--- config.mk ---
export PLATFORM = ihp-sg13g2
export DESIGN_NAME = decode_stage_flat
export DESIGN_NICKNAME = d
export VERILOG_FILES = /design/src/rtl/core_pkg.sv /design/src/rtl/decode_stage_if.sv /design/src/rtl/regfile_8x16.sv /design/src/rtl/decode_stage.sv /design/src/flat_wrapper.sv
export SDC_FILE = /design/constraint.sdc
export NUM_CORES = 1
export LEC_CHECK = 0
export BUFFER_PORTS_ARGS = -buffer_cell sg13g2_buf_4
export CAP_MARGIN = 20
export CELL_PAD_IN_SITES_DETAIL_PLACEMENT = 2
export CELL_PAD_IN_SITES_GLOBAL_PLACEMENT = 2
export CORE_AREA = 24 24 231 234
export CTS_CLUSTER_DIAMETER = 120
export CTS_CLUSTER_SIZE = 6
export DETAILED_ROUTE_END_ITERATION = 16
export DIE_AREA = 0 0 255 258
export PLACE_DENSITY_LB_ADDON = 0.1
export SLEW_MARGIN = 20
export SYNTH_ARGS = -nofsm -noshare
export SYNTH_HDL_FRONTEND = slang
export SYNTH_SLANG_ARGS = --single-unit
--- constraint.sdc ---
create_clock -name clk -period 7.4 [get_ports clk]
set_clock_uncertainty 0.1 [all_clocks]
set_input_delay 1.48 -clock clk [delete_from_list [all_inputs] [get_ports clk]]
set_output_delay 1.48 -clock clk [all_outputs]
set_load 0.01 [all_outputs]
--- src/rtl/core_pkg.sv ---
// Shared core definitions: opcodes, instruction field positions and ID/EX bubble values.
// Execute imports the same opcode constants.
package core_pkg;

    localparam int DW    = 16;
    localparam int NREGS = 8;
    localparam int RIW   = 3;

    localparam logic [4:0] OP_ADD    = 5'd0;
    localparam logic [4:0] OP_SUB    = 5'd1;
    localparam logic [4:0] OP_ADDI   = 5'd2;
    localparam logic [4:0] OP_SHLLI  = 5'd3;
    localparam logic [4:0] OP_SHRLI  = 5'd4;
    localparam logic [4:0] OP_JUMP   = 5'd5;
    localparam logic [4:0] OP_JUMPLI = 5'd6;
    localparam logic [4:0] OP_JUMPL  = 5'd7;
    localparam logic [4:0] OP_JUMPG  = 5'd8;
    localparam logic [4:0] OP_JUMPE  = 5'd9;
    localparam logic [4:0] OP_JUMPNE = 5'd10;
    localparam logic [4:0] OP_CMP    = 5'd11;
    localparam logic [4:0] OP_RET    = 5'd12;
    localparam logic [4:0] OP_LOAD   = 5'd13;
    localparam logic [4:0] OP_LOADI  = 5'd14;
    localparam logic [4:0] OP_STORE  = 5'd15;
    localparam logic [4:0] OP_MOV    = 5'd16;
    localparam logic [4:0] OP_MAX    = OP_MOV;

    localparam int OP_MSB  = 15;
    localparam int OP_LSB  = 11;
    localparam int RD_MSB  = 10;
    localparam int RD_LSB  = 8;
    localparam int RS_MSB  = 7;
    localparam int RS_LSB  = 5;
    localparam int IMM_MSB = 4;
    localparam int OFF_MSB = 10;

    typedef struct packed {
        logic           valid;
        logic [4:0]     control;
        logic [DW-1:0]  source;
        logic [DW-1:0]  dest;
        logic [DW-1:0]  imm;
        logic [DW-1:0]  npc;
        logic [RIW-1:0] rd_idx;
        logic           wr_en;
        logic           illegal;
    } id_ex_t;

    localparam id_ex_t ID_EX_BUBBLE = '{
        valid:   1'b0,
        control: OP_ADD,
        source:  '0,
        dest:    '0,
        imm:     '0,
        npc:     '0,
        rd_idx:  '0,
        wr_en:   1'b0,
        illegal: 1'b0
    };

endpackage

--- src/rtl/decode_stage_if.sv ---
// Fetch/writeback/flush inputs and ID/EX outputs of the decode stage.
interface decode_stage_if;
    import core_pkg::*;

    logic           if_valid;
    logic [DW-1:0]  if_instr;
    logic [DW-1:0]  if_npc;
    logic           ex_flush;
    logic           wb_we;
    logic [RIW-1:0] wb_idx;
    logic [DW-1:0]  wb_data;
    logic           stall;
    logic           id_valid;
    logic [4:0]     id_control;
    logic [DW-1:0]  id_source;
    logic [DW-1:0]  id_dest;
    logic [DW-1:0]  id_imm;
    logic [DW-1:0]  id_npc;
    logic [RIW-1:0] id_rd_idx;
    logic           id_wr_en;
    logic           id_illegal;

    modport master (
        output if_valid, if_instr, if_npc, ex_flush, wb_we, wb_idx, wb_data,
        input  stall, id_valid, id_control, id_source, id_dest, id_imm, id_npc,
               id_rd_idx, id_wr_en, id_illegal
    );

    modport slave (
        input  if_valid, if_instr, if_npc, ex_flush, wb_we, wb_idx, wb_data,
        output stall, id_valid, id_control, id_source, id_dest, id_imm, id_npc,
               id_rd_idx, id_wr_en, id_illegal
    );
endinterface

--- src/rtl/regfile_8x16.sv ---
// 8x16 flop register file, one write port, two combinational read ports.
// A same-cycle write is forwarded to the readers.
module regfile_8x16
    import core_pkg::*;
(
    input  logic           clk,
    input  logic           rst,
    input  logic           we_i,
    input  logic [RIW-1:0] widx_i,
    input  logic [DW-1:0]  wdata_i,
    input  logic [RIW-1:0] ra_i,
    input  logic [RIW-1:0] rb_i,
    output logic [DW-1:0]  ra_data_o,
    output logic [DW-1:0]  rb_data_o
);

    logic [DW-1:0] regs_q [NREGS];

    always_ff @(posedge clk or posedge rst) begin
        if (rst) begin
            for (int i = 0; i < NREGS; i++) regs_q[i] <= '0;
        end else if (we_i) begin
            regs_q[widx_i] <= wdata_i;
        end
    end

    assign ra_data_o = (we_i && widx_i == ra_i) ? wdata_i : regs_q[ra_i];
    assign rb_data_o = (we_i && widx_i == rb_i) ? wdata_i : regs_q[rb_i];

endmodule

--- src/rtl/decode_stage.sv ---
// ID stage: field split, register read, immediate extension and ID/EX register.
// Owns the one-cycle load-use interlock and honours Execute's flush.
module decode_stage
    import core_pkg::*;
(
    input  logic         clk,
    input  logic         rst,
    decode_stage_if.slave bus
);

    logic [4:0]     op;
    logic [RIW-1:0] rd, rs;
    logic [4:0]     imm5;
    logic [10:0]    off11;
    logic [DW-1:0]  rs_data, rd_data;

    logic           uses_rs, uses_rd, wr_en, illegal, stall;
    logic [DW-1:0]  imm;
    id_ex_t         id_ex_d, id_ex_q;

    assign op    = bus.if_instr[OP_MSB:OP_LSB];
    assign rd    = bus.if_instr[RD_MSB:RD_LSB];
    assign rs    = bus.if_instr[RS_MSB:RS_LSB];
    assign imm5  = bus.if_instr[IMM_MSB:0];
    assign off11 = bus.if_instr[OFF_MSB:0];

    regfile_8x16 u_rf (
        .clk       (clk),
        .rst       (rst),
        .we_i      (bus.wb_we),
        .widx_i    (bus.wb_idx),
        .wdata_i   (bus.wb_data),
        .ra_i      (rs),
        .rb_i      (rd),
        .ra_data_o (rs_data),
        .rb_data_o (rd_data)
    );

    always_comb begin
        uses_rs = 1'b0;
        uses_rd = 1'b0;
        wr_en   = 1'b0;
        imm     = '0;
        case (op)
            OP_ADD, OP_SUB: begin
                uses_rs = 1'b1;
                uses_rd = 1'b1;
                wr_en   = 1'b1;
            end
            OP_ADDI, OP_LOAD: begin
                uses_rs = 1'b1;
                wr_en   = 1'b1;
                imm     = {{(DW-5){imm5[4]}}, imm5};
            end
            OP_SHLLI, OP_SHRLI: begin
                uses_rs = 1'b1;
                wr_en   = 1'b1;
                imm     = {{(DW-5){1'b0}}, imm5};
            end
            OP_JUMP, OP_JUMPLI, OP_JUMPL, OP_JUMPG, OP_JUMPE, OP_JUMPNE: begin
                imm = {{(DW-11){off11[10]}}, off11};
            end
            OP_CMP, OP_STORE: begin
                uses_rs = 1'b1;
                uses_rd = 1'b1;
            end
            OP_RET: uses_rd = 1'b1;
            OP_LOADI: begin
                wr_en = 1'b1;
                imm   = {{(DW-5){1'b0}}, imm5};
            end
            OP_MOV: begin
                uses_rd = 1'b1;
                wr_en   = 1'b1;
            end
            default: ;
        endcase
    end

    assign illegal = (op > OP_MAX);

    // Only a LOAD sitting in ID/EX can create a hazard; the bubble it leaves clears the stall.
    assign stall = id_ex_q.valid && (id_ex_q.control == OP_LOAD) && bus.if_valid &&
                   !bus.ex_flush &&
                   ((uses_rs && rs == id_ex_q.rd_idx) || (uses_rd && rd == id_ex_q.rd_idx));

    always_comb begin
        id_ex_d = ID_EX_BUBBLE;
        if (bus.ex_flush || stall || !bus.if_valid) begin
            id_ex_d = ID_EX_BUBBLE;
        end else if (illegal) begin
            id_ex_d.illegal = 1'b1;
        end else begin
            id_ex_d.valid   = 1'b1;
            id_ex_d.control = op;
            id_ex_d.source  = rs_data;
            id_ex_d.dest    = rd_data;
            id_ex_d.imm     = imm;
            id_ex_d.npc     = bus.if_npc;
            id_ex_d.rd_idx  = rd;
            id_ex_d.wr_en   = wr_en;
        end
    end

    always_ff @(posedge clk or posedge rst) begin
        if (rst) id_ex_q <= ID_EX_BUBBLE;
        else     id_ex_q <= id_ex_d;
    end

    assign bus.stall      = stall;
    assign bus.id_valid   = id_ex_q.valid;
    assign bus.id_control = id_ex_q.control;
    assign bus.id_source  = id_ex_q.source;
    assign bus.id_dest    = id_ex_q.dest;
    assign bus.id_imm     = id_ex_q.imm;
    assign bus.id_npc     = id_ex_q.npc;
    assign bus.id_rd_idx  = id_ex_q.rd_idx;
    assign bus.id_wr_en   = id_ex_q.wr_en;
    assign bus.id_illegal = id_ex_q.illegal;

endmodule

--- src/flat_wrapper.sv ---
// flat-port wrapper written by rule: the top's interface ports become plain ports
module decode_stage_flat import core_pkg::*;
  (clk, rst, bus_if_valid, bus_if_instr, bus_if_npc, bus_ex_flush, bus_wb_we, bus_wb_idx, bus_wb_data, bus_stall, bus_id_valid, bus_id_control, bus_id_source, bus_id_dest, bus_id_imm, bus_id_npc, bus_id_rd_idx, bus_id_wr_en, bus_id_illegal);
  decode_stage_if bus_i ();
  input  logic clk;
  input  logic rst;
  input wire logic [$bits(bus_i.if_valid)-1:0] bus_if_valid;
  input wire logic [$bits(bus_i.if_instr)-1:0] bus_if_instr;
  input wire logic [$bits(bus_i.if_npc)-1:0] bus_if_npc;
  input wire logic [$bits(bus_i.ex_flush)-1:0] bus_ex_flush;
  input wire logic [$bits(bus_i.wb_we)-1:0] bus_wb_we;
  input wire logic [$bits(bus_i.wb_idx)-1:0] bus_wb_idx;
  input wire logic [$bits(bus_i.wb_data)-1:0] bus_wb_data;
  output wire logic [$bits(bus_i.stall)-1:0] bus_stall;
  output wire logic [$bits(bus_i.id_valid)-1:0] bus_id_valid;
  output wire logic [$bits(bus_i.id_control)-1:0] bus_id_control;
  output wire logic [$bits(bus_i.id_source)-1:0] bus_id_source;
  output wire logic [$bits(bus_i.id_dest)-1:0] bus_id_dest;
  output wire logic [$bits(bus_i.id_imm)-1:0] bus_id_imm;
  output wire logic [$bits(bus_i.id_npc)-1:0] bus_id_npc;
  output wire logic [$bits(bus_i.id_rd_idx)-1:0] bus_id_rd_idx;
  output wire logic [$bits(bus_i.id_wr_en)-1:0] bus_id_wr_en;
  output wire logic [$bits(bus_i.id_illegal)-1:0] bus_id_illegal;
  assign bus_i.if_valid = bus_if_valid;
  assign bus_i.if_instr = bus_if_instr;
  assign bus_i.if_npc = bus_if_npc;
  assign bus_i.ex_flush = bus_ex_flush;
  assign bus_i.wb_we = bus_wb_we;
  assign bus_i.wb_idx = bus_wb_idx;
  assign bus_i.wb_data = bus_wb_data;
  assign bus_stall = bus_i.stall;
  assign bus_id_valid = bus_i.id_valid;
  assign bus_id_control = bus_i.id_control;
  assign bus_id_source = bus_i.id_source;
  assign bus_id_dest = bus_i.id_dest;
  assign bus_id_imm = bus_i.id_imm;
  assign bus_id_npc = bus_i.id_npc;
  assign bus_id_rd_idx = bus_i.id_rd_idx;
  assign bus_id_wr_en = bus_i.id_wr_en;
  assign bus_id_illegal = bus_i.id_illegal;
  decode_stage u_core (.clk(clk), .rst(rst), .bus(bus_i));
endmodule
==> flow_metrics.py, run 1 <==
metrics = {
    "clocking": {
        "cts_tree": "done",
        "clkTransAtPathRegs_ns": 0.03,
        "clockBufferDepth": 3,
        "cts.sinks": 198,
        "cts_setup_buffers": 0,
        "numCtsBuffers": 49,
        "cts-root-buf": "buf_8",
        "cts_max_level": 5,
        "insertion_delay_ns": 0.38,
        "cts_hold_buf": 0,
        "cts_resized": 0,
    },
    "synthesis": {
        "synth_xor_area_share_pct": 0.9173,
        "yosysMostFrequentCell": "dfrbpq_1",
        "synth_compound_area_share_pct": 0.9832,
        "synthMuxAreaShare_pct": 28.13,
        "synth_comb_area_leader": "multiplexers",
        "ys_top_cells_by_count": "dfrbpq_1, mux2_1, nor2_1, mux4_1, nor4_2",
        "synthCells": 754,
        "netlist.area_leader.share_pct": 51.08,
        "yosys.area.top_type": "dfrbpq_1",
        "yosysUniqueCellTypes": 36,
        "yosys_warnings": 1,
        "avgSynthCellArea_sq_um": 25.19,
        "netlist_area_sq_um": 18990,
        "yosysSeqAreaShare_pct": 51.08,
        "synth-seq-cells": 198,
        "synth-simple-area-share_pct": 11.70,
        "syn_nets": 810,
        "synthTopCellsByArea": "dfrbpq_1, mux2_1, mux4_1, nor4_2, nor2_1",
        "synth_ff_type": "dfrbpq_1",
    },
    "sta": {
        "slew_viol_final": 0,
        "fmax_ghz": 0.2582,
        "grt_setup_unrepaired": "false",
        "whs_ns": 0.2304,
        "period_share_pct": 52.34,
        "setup_viol": 0,
        "worstMarginPinSlew_ns": 0.7356,
        "setup_slack_ns": 3.527,
        "tns_ns": 0,
        "hold_viol_final": 0,
        "relSlewSlack_pct": 70.66,
        "period_minus_slack_ns": 3.873,
        "drv_fanout": 1,
    },
    "finish": {
        "diodes": 0,
        "fin_cells": 970,
        "syn2layout_area_growth_pct": 16.31,
        "design_area_sq_um": 22090,
        "fin_nets": 1022,
        "post-route-util_pct": 52.30,
        "fillCellCount": 2323,
        "drive_above_1_share_pct": 25.98,
    },
    "drt": {
        "drt-initial-drc-count": 298,
        "route.metal4.wl_um": 273,
        "wl_metal3_um": 20130,
        "vias": 6860,
        "drt-metal2-wl_um": 22610,
        "drcViolationCount": 0,
        "wl_per_cell_um": 44.34,
        "routed_wirelength_um": 43010,
        "ant_nets": 0,
        "dr.pass1.iters": 4,
        "post_drt_via_cell_ratio": 7.072,
    },
    "place": {
        "hpwl_um": 32150,
        "place_area_sq_um": 20550,
        "place_inst": 915,
        "port_buffers": 131,
        "gp_congestion": 0.5724,
        "pre_cts_slack_ns": 3.532,
    },
    "grt": {
        "grtUsagemetal2_pct": 21.05,
        "metal3_usage_pct": 14.34,
        "overflow": 0,
        "grt_max_degree": 17,
        "antenna_found_initial": 0,
        "grt_pass1_vias": 7720,
        "gr-usage-all-layers_pct": 8.678,
        "gr-usage-metal4_pct": 0.03996,
        "grt_pass1_wl_um": 63990,
        "top_usage_layer": "Metal2",
    },
    "worst_setup_path": {
        "r2r_start": "u_core.bus.id_control[2]$_DFF_PP0_",
        "start_kind": "primary input",
        "worstSetupPathType": "in2out",
        "reg2reg_slack_ns": 5.47,
        "crit_path_end": "bus_stall",
        "cp.required_ns": 5.82,
        "startpoint": "bus_if_instr[14]",
        "crit_path_end_kind": "output port",
        "cp.arrival_ns": 2.29,
        "r2r_cells": 8,
        "cp_max_fo": 5,
        "worstReg2RegEnd": "u_core.bus.id_dest[1]$_DFF_PP0_",
    },
    "floorplanning": {
        "die_area_sq_um": 65790,
        "die_h_um": 258,
        "core-area_sq_um": 42230,
        "tap_cells": 0,
        "io_pins": 132,
        "start_util_pct": 44.97,
        "die_w_um": 255,
        "rows": 54,
    },
    "run_status": {
        "violations": "max-fanout violations",
        "outcome": "complete, but fails checks",
    },
    "power": {
        "vdd_drop_max_uv": 1841,
        "powerDensity_nw_per_um2": 139.9,
        "p_leak_nw": 1423,
        "power_mw": 3.089,
    },
    "flow_run": {
        "cap_violations": 0,
    },
    "worst_hold_path": {
        "hold_class": "reg2reg",
    },
}
[critical path, stage by stage]
cell and delay, ns:
buf_4 0.08, buf_1 0.13, and2_1 0.14, a22oi_1 0.08
o21ai_1 0.14, nand2_1 0.08, nand2_1 0.06, buf_4 0.10
[flip-flops by register name, indices dropped and copies added (netlist names)]
name and cells:
u_core.bus.id_control 5, u_core.bus.id_source 16, u_core.bus.id_npc 16, u_core.u_rf.regs_q 128
u_core.bus.id_wr_en 1, u_core.bus.id_valid 1, u_core.bus.id_imm 11, u_core.bus.id_illegal 1
u_core.bus.id_rd_idx 3, u_core.bus.id_dest 16
[layout by cell type, fill, tap and decap left out, types with 4 or more instances in the layout]
cell type,n
nor2b_1,5
nor4_2,36
nand4_1,4
buf_4,131
buf_8,33
mux4_1,64
a21oi_1,7
buf_1,120
nor2_1,75
nor3_1,5
inv_1,33
nor3_2,27
mux2_1,160
dfrbpq_1,198
xnor2_1,9
buf_16,16
a22oi_1,5
nand2_1,7
nand3_1,8
[layout make-up]
class,count,area [sq um],area share (%)
multi-input combinational,438,7923,35.87
inverter,28,154.2,0.6983
clock inverter,6,32.66,0.1479
sequential,198,9700,43.92
clock buffer,49,1504,6.810
timing repair buffer,251,2772,12.55
[cell families (layout without fill, tap and decap cells)]
family	after synthesis	count (layout)
multiplexers	224	224
AO/OA/AOI/OAI	18	18
flip-flops	198	198
XOR/XNOR	12	12
AND/OR/NAND/NOR	184	184
buffers and inverters	118	334
[worst min-delay path by stage]
stage                                            start  cells after the start                                 end  slack (ns)
global placement    u_core.u_rf.regs_q[77]$_DFFE_PP0P_                      1  u_core.u_rf.regs_q[77]$_DFFE_PP0P_        0.22
global route        u_core.u_rf.regs_q[87]$_DFFE_PP0P_                      1  u_core.u_rf.regs_q[87]$_DFFE_PP0P_        0.24
floorplan           u_core.u_rf.regs_q[25]$_DFFE_PP0P_                      1  u_core.u_rf.regs_q[25]$_DFFE_PP0P_        0.21
CTS                 u_core.u_rf.regs_q[87]$_DFFE_PP0P_                      1  u_core.u_rf.regs_q[87]$_DFFE_PP0P_        0.23
finish              u_core.u_rf.regs_q[20]$_DFFE_PP0P_                      1  u_core.u_rf.regs_q[20]$_DFFE_PP0P_        0.23
detailed placement  u_core.u_rf.regs_q[87]$_DFFE_PP0P_                      1  u_core.u_rf.regs_q[87]$_DFFE_PP0P_        0.22
[report_power, final]
part / internal [mW] / total, mW / switching, mW
Sequential: 1.65 / 1.74 / 0.0816
Clock: 0.644 / 0.976 / 0.330
Combinational: 0.227 / 0.377 / 0.151
Total: 2.52 / 3.09 / 0.563
[metal layers]
layer   up-vias  part of all wire (%)
Metal4        0                  0.63
Metal2     3434                    53
Metal1     3372                     -
Metal3       54                    47
Metal5        -                     0
No activity file was read; power rests on OpenSTA's default activity.
==> inputs of run 2 (changes only) <==
--- a/config.mk
+++ b/config.mk
@@ -9,11 +9,11 @@
 export CAP_MARGIN = 20
 export CELL_PAD_IN_SITES_DETAIL_PLACEMENT = 2
 export CELL_PAD_IN_SITES_GLOBAL_PLACEMENT = 2
-export CORE_AREA = 24 24 231 234
+export CORE_AREA = 24 24 233 236
 export CTS_CLUSTER_DIAMETER = 120
 export CTS_CLUSTER_SIZE = 6
 export DETAILED_ROUTE_END_ITERATION = 16
-export DIE_AREA = 0 0 255 258
+export DIE_AREA = 0 0 257 260
 export PLACE_DENSITY_LB_ADDON = 0.1
 export SLEW_MARGIN = 20
 export SYNTH_ARGS = -nofsm -noshare
==> constraint.sdc (replaced) <==
create_clock -name clk -period 3.8 [get_ports clk]
set_clock_uncertainty 0.1 [all_clocks]
set_input_delay 0.76 -clock clk [delete_from_list [all_inputs] [get_ports clk]]
set_output_delay 0.76 -clock clk [all_outputs]
set_load 0.01 [all_outputs]
==> run 2 against run 1 <==
Compared with the run above:
- the run still ends with max-fanout violations unresolved
- sequential share of layout area about the same
- sequential cell count unchanged
- count of clock-buffer cells in the layout stayed put
==> flow_metrics.py, run 2 (synthesized netlist as in run 1, its figures left out) <==
metrics = {
    "drt": {
        "route.metal4.wl_um": 353,
        "ant_nets": 0,
        "dr.pass1.iters": 4,
        "routed_wirelength_um": 43430,
        "wl_per_cell_um": 44.77,
        "drt-initial-drc-count": 320,
        "wl_metal3_um": 20410,
        "vias": 6750,
        "drcViolationCount": 0,
        "drt-metal2-wl_um": 22670,
        "post_drt_via_cell_ratio": 6.959,
    },
    "clocking": {
        "cts_setup_buffers": 0,
        "cts.sinks": 198,
        "cts_tree": "done",
        "cts_resized": 0,
        "numCtsBuffers": 49,
        "cts_hold_buf": 0,
        "insertion_delay_ns": 0.38,
        "cts-root-buf": "buf_8",
        "cts_max_level": 5,
        "clkTransAtPathRegs_ns": 0.03,
        "clockBufferDepth": 3,
    },
    "worst_hold_path": {
        "hp-start": "u_core.u_rf.regs_q[86]$_DFFE_PP0P_",
        "hold_class": "reg2reg",
        "min_path_cells": 1,
        "min_to": "u_core.u_rf.regs_q[86]$_DFFE_PP0P_",
    },
    "worst_setup_path": {
        "crit_path_end_kind": "output port",
        "worstReg2RegEnd": "u_core.bus.id_npc[12]$_DFF_PP0_",
        "r2r_cells": 8,
        "start_kind": "primary input",
        "r2r_start": "u_core.bus.id_rd_idx[2]$_DFF_PP0_",
        "worstSetupPathType": "in2out",
        "critPathMaxStageDelay_ns": 0.24,
        "crit_path_cell_trace": "buf_4 -> nand2b_2 -> nor4_2 -> and4_1 -> nand2_1 -> nand2_1 -> buf_4",
        "cp_max_fo": 4,
        "cp.required_ns": 2.94,
        "reg2reg_slack_ns": 1.89,
        "critPathSlowestCell": "nor4_2",
        "cp.arrival_ns": 1.63,
    },
    "finish": {
        "multi_input_area_sq_um": 7923,
        "fillCellCount": 2433,
        "diodes": 0,
        "top_register": "u_core.u_rf.regs_q",
        "area.sequential_sq_um": 9700,
        "design_area_sq_um": 22090,
        "largest_register_ffs": 128,
        "layout_commonest_cell": "dfrbpq_1",
        "drive_above_1_share_pct": 26.29,
        "fin_nets": 1022,
        "mostFrequentLayoutCells": "dfrbpq_1, mux2_1, buf_4",
        "syn2layout_area_growth_pct": 16.34,
    },
    "sta": {
        "tns_ns": 0,
        "drv_fanout": 1,
        "worstMarginPinSlew_ns": 0.8298,
        "setup_slack_ns": 1.307,
        "relSlewSlack_pct": 66.91,
        "setup_viol": 0,
        "slew_viol_final": 0,
        "grt_setup_unrepaired": "false",
        "period_share_pct": 65.61,
        "fmax_ghz": 0.4011,
        "hold_viol_final": 0,
        "whs_ns": 0.2304,
        "period_minus_slack_ns": 2.493,
    },
    "power": {
        "vdd_drop_max_uv": 4427,
        "powerDensity_nw_per_um2": 272.5,
        "intPower_mw": 4.917,
        "p_comb_share_pct": 12.1,
        "power_switching_mw": 1.103,
        "clockPowerShare_pct": 31.6,
        "p_leak_nw": 1492,
        "seqPwrFrac_pct": 56.3,
        "p_sw_share_pct": 18.32,
    },
    "floorplanning": {
        "io_pins": 132,
        "start_util_pct": 43.75,
        "die_w_um": 257,
        "die_area_sq_um": 66820,
        "tap_cells": 0,
        "core-area_sq_um": 43410,
        "die_h_um": 260,
        "rows": 55,
    },
    "grt": {
        "gr-usage-all-layers_pct": 8.588,
        "overflow": 0,
        "antenna_found_initial": 0,
        "grt_max_degree": 17,
        "grt_pass1_vias": 7651,
        "grt_pass1_wl_um": 64530,
    },
    "run_status": {
        "violations": "max-fanout violations",
        "outcome": "complete, but fails checks",
    },
    "place": {
        "place_area_sq_um": 20560,
        "port_buffers": 131,
        "gp_congestion": 0.5893,
        "pre_cts_slack_ns": 1.125,
        "hpwl_um": 32940,
    },
    "flow_run": {
        "cap_violations": 0,
    },
}
[run 2: cell count changes in the layout (fill, tap and decap cells not counted)]
cell   delta
buf_1     -2
buf_2     +2
inv_1     -1
inv_2     +1
[run 2: final cells by class]
class | count | share of cell area (%)
Multi-Input combinational cell | 438 | 35.87
Timing Repair Buffer | 251 | 12.57
Sequential cell | 198 | 43.91
Inverter | 28 | 0.7063
Clock inverter | 6 | 0.1478
Clock buffer | 49 | 6.808
[run 2: per-layer routing]
layer | global-route usage (%) | up-vias | part of all wire, %
Metal1 | - | 3378 | -
Metal3 | 14.30 | 40 | 47
Metal2 | 20.57 | 3332 | 52
Metal4 | 0.03202 | 0 | 0.81
Metal5 | 0 | - | 0
[run 2: worst max path at each step]
stage                           from                                  to  depth (start not counted)
floorplan                        rst  u_core.bus.id_control[0]$_DFF_PP0_                          1
global placement     bus_if_instr[7]   u_core.bus.id_source[9]$_DFF_PP0_                          8
detailed placement   bus_if_instr[7]   u_core.bus.id_source[7]$_DFF_PP0_                          8
CTS                     bus_ex_flush                           bus_stall                          7
global route        bus_if_instr[14]                           bus_stall                          8
finish                  bus_ex_flush                           bus_stall                          7
[run 2: critical path: cells and delay by family]
kind,cells,cell delay [ns]
buffers and inverters,2,0.17
and+or+nand+nor,5,0.71
[run 2: per-stage QoR]
step	power (mW)	utilization (%)	cells
floorplan	3.903	-	754
global placement	4.100	47.35	915
detailed placement	4.140	47.35	915
CTS	6.043	50.89	970
global route	6.212	50.89	970
finish	6.021	50.89	970
[run 2: power by group through the flow]
stage | Sequential, mW | Combinational [mW] | Clock, mW
floorplan | 3.36 | 0.546 | 0
global placement | 3.39 | 0.706 | 0
detailed placement | 3.41 | 0.729 | 0
CTS | 3.39 | 0.738 | 1.92
global route | 3.42 | 0.790 | 2.00
finish | 3.39 | 0.729 | 1.90
==> inputs of run 3 (changes only) <==
--- a/config.mk
+++ b/config.mk
@@ -5,15 +5,16 @@
 export SDC_FILE = /design/constraint.sdc
 export NUM_CORES = 1
 export LEC_CHECK = 0
+export ABC_AREA = 1
 export BUFFER_PORTS_ARGS = -buffer_cell sg13g2_buf_4
 export CAP_MARGIN = 20
 export CELL_PAD_IN_SITES_DETAIL_PLACEMENT = 2
 export CELL_PAD_IN_SITES_GLOBAL_PLACEMENT = 2
-export CORE_AREA = 24 24 233 236
+export CORE_AREA = 24 24 250 253
 export CTS_CLUSTER_DIAMETER = 120
 export CTS_CLUSTER_SIZE = 6
 export DETAILED_ROUTE_END_ITERATION = 16
-export DIE_AREA = 0 0 257 260
+export DIE_AREA = 0 0 274 277
 export PLACE_DENSITY_LB_ADDON = 0.1
 export SLEW_MARGIN = 20
 export SYNTH_ARGS = -nofsm -noshare
==> constraint.sdc (replaced) <==
create_clock -name clk -period 2.3 [get_ports clk]
set_clock_uncertainty 0.1 [all_clocks]
set_input_delay 0.46 -clock clk [delete_from_list [all_inputs] [get_ports clk]]
set_output_delay 0.46 -clock clk [all_outputs]
set_load 0.01 [all_outputs]
==> run 3 against run 2 <==
Compared with the run above:
- the flow still finishes with violations (max-fanout violations)
- synthesized cell count grew 70%
- highest routed layer is now Metal5
- die area grew 14%
- cell count grew 61%
- sequential share of layout area shrank 1.4 points
- first-iteration DRC count grew 33%
- critical path depth is the same
- total power grew 63%
- utilization shrank 5.5 points
- cell area grew 3.4%
- worst setup slack lost 0.88 ns
- largest power group unchanged
- area after synthesis grew 0.62%
==> flow_metrics.py, run 3 <==
metrics = {
    "grt": {
        "overflow": 0,
        "grt_max_degree": 17,
        "gr-usage-all-layers_pct": 9.172,
        "grt_pass1_wl_um": 80270,
        "antenna_found_initial": 0,
        "grt_pass1_vias": 10450,
    },
    "worst_setup_path": {
        "start_kind": "flip-flop",
        "cp_max_fo": 3,
        "worstSetupPathType": "reg2out",
        "crit_path_end_kind": "output port",
        "cp.required_ns": 1.74,
        "cp.arrival_ns": 1.32,
    },
    "sta": {
        "period_minus_slack_ns": 1.878,
        "hold_viol_final": 0,
        "relSlewSlack_pct": 77.62,
        "slew_viol_final": 0,
        "grt_setup_unrepaired": "false",
        "period_share_pct": 81.65,
        "fmax_ghz": 0.5325,
        "whs_ns": 0.1402,
        "setup_viol": 0,
        "worstMarginPinSlew_ns": 0.5613,
        "tns_ns": 0,
        "drv_fanout": 1,
        "setup_slack_ns": 0.4220,
    },
    "place": {
        "hpwl_um": 41790,
        "place_area_sq_um": 21300,
        "gp_congestion": 0.5297,
        "pre_cts_slack_ns": 0.3280,
        "port_buffers": 131,
    },
    "finish": {
        "diodes": 0,
        "drive_above_1_share_pct": 17.64,
        "fin_nets": 1611,
        "top_register": "u_core.u_rf.regs_q",
        "design_area_sq_um": 22840,
        "layout_commonest_cell": "nand2_1",
        "syn2layout_area_growth_pct": 19.51,
        "largest_register_ffs": 128,
        "mostFrequentLayoutCells": "nand2_1, o21ai_1, dfrbpq_1",
        "fillCellCount": 3276,
    },
    "floorplanning": {
        "tap_cells": 0,
        "die_w_um": 274,
        "die_area_sq_um": 75900,
        "start_util_pct": 37.98,
        "rows": 59,
        "io_pins": 132,
        "die_h_um": 277,
        "core-area_sq_um": 50310,
    },
    "synthesis": {
        "ys_top_cells_by_count": "nand2_1, o21ai_1, dfrbpq_1, a21oi_1, inv_1",
        "synth_xor_area_share_pct": 0.6838,
        "yosysMostFrequentCell": "nand2_1",
        "synth_compound_area_share_pct": 19.29,
        "synthMuxAreaShare_pct": 0,
        "yosysUniqueCellTypes": 30,
        "yosysSeqAreaShare_pct": 50.77,
        "synth-seq-cells": 198,
        "yosys_warnings": 1,
        "synth-simple-area-share_pct": 19.55,
        "netlist.area_leader.share_pct": 50.77,
        "synthTopCellsByArea": "dfrbpq_1, o21ai_1, nand2_1, a21oi_1, inv_1",
        "avgSynthCellArea_sq_um": 14.87,
        "synthCells": 1285,
        "syn_nets": 1341,
        "synth_ff_type": "dfrbpq_1",
        "yosys.area.top_type": "dfrbpq_1",
        "synth_comb_area_leader": "simple AND/OR/NAND/NOR gates",
        "netlist_area_sq_um": 19110,
    },
    "clocking": {
        "cts_setup_buffers": 0,
        "cts.sinks": 198,
        "numCtsBuffers": 49,
        "cts-root-buf": "buf_8",
        "cts_tree": "done",
        "clockBufferDepth": 3,
        "cts_hold_buf": 0,
        "clkTransAtPathRegs_ns": 0.03,
        "insertion_delay_ns": 0.38,
        "cts_resized": 0,
        "cts_max_level": 5,
    },
    "run_status": {
        "outcome": "complete, but fails checks",
        "violations": "max-fanout violations",
    },
    "drt": {
        "wl_per_cell_um": 33.74,
        "vias": 9572,
        "routed_wirelength_um": 52590,
        "post_drt_via_cell_ratio": 6.140,
        "drt-initial-drc-count": 426,
        "dr.pass1.iters": 4,
        "drcViolationCount": 0,
        "ant_nets": 0,
    },
    "flow_run": {
        "cap_violations": 0,
    },
    "worst_hold_path": {
        "hold_class": "in2reg",
    },
    "power": {
        "power_mw": 9.819,
        "p_leak_nw": 1831,
        "vdd_drop_max_uv": 15690,
        "powerDensity_nw_per_um2": 430.0,
    },
}
[run 3: stage by stage]
step | utilization (%) | instances
after global placement | 42.33 | 1504
after CTS | 45.39 | 1559
after global routing | 45.39 | 1559
after floorplan | - | 1285
final | 45.39 | 1559
after detailed placement | 42.33 | 1504
[run 3: power breakdown]
group	switching [mW]	total, mW	internal (mW)
clock	1.09	3.17	2.07
sequential	0.172	5.41	5.24
combinational	0.747	1.24	0.493
[run 3: layout make-up]
type / count / area [sq um] / area share (%)
Clock buffer: 49 / 1504 / 6.587
Clock inverter: 6 / 32.66 / 0.1430
Inverter: 128 / 729.4 / 3.194
Multi-Input combinational cell: 859 / 7553 / 33.08
Sequential cell: 198 / 9700 / 42.48
Timing Repair Buffer: 319 / 3317 / 14.52
[run 3: cell families (layout without fill, tap and decap cells)]
family / count (synthesis) / after routing
and+or+nand+nor: 454 / 454
AOI/OAI and AO/OA: 396 / 396
buffers and inverters: 228 / 502
DFF: 198 / 198
xor gates and xnor gates: 9 / 9
[run 3: path summary, 6_finish.rpt]
path                                                    start                                  to  slack (ns)  cells past startpoint
setup reg to reg            u_core.bus.id_rd_idx[2]$_DFF_PP0_    u_core.bus.id_dest[12]$_DFF_PP0_        0.72                      9
setup / recovery            u_core.bus.id_rd_idx[2]$_DFF_PP0_                           bus_stall        0.42                      7
min in group asynchronous                                 rst  u_core.u_rf.regs_q[33]$_DFFE_PP0P_        0.25                      2
hold / removal                                bus_if_instr[0]      u_core.bus.id_imm[0]$_DFF_PP0_        0.14                      3
max in group asynchronous                                 rst      u_core.bus.id_imm[5]$_DFF_PP0_        1.13                      5
hold reg to reg            u_core.u_rf.regs_q[48]$_DFFE_PP0P_  u_core.u_rf.regs_q[48]$_DFFE_PP0P_        0.19                      2
[run 3: layer usage]
layer	part of all wire (%)	wire, um	track usage, %	vias to the layer above
Metal1	-	-	-	4899
Metal5	0.021	11	0	-
Metal4	1.2	616	0	2
Metal2	51	26930	21.62	4574
Metal3	48	25030	15.65	97
[run 3: critical path: stages (launching register included)]
cell and delay [ns]:
dfrbpq_1 0.20, xor2_1 0.12, nor4_1 0.22, nand2_1 0.11
nand2_2 0.07, nand2_2 0.07, inv_1 0.06, buf_4 0.10
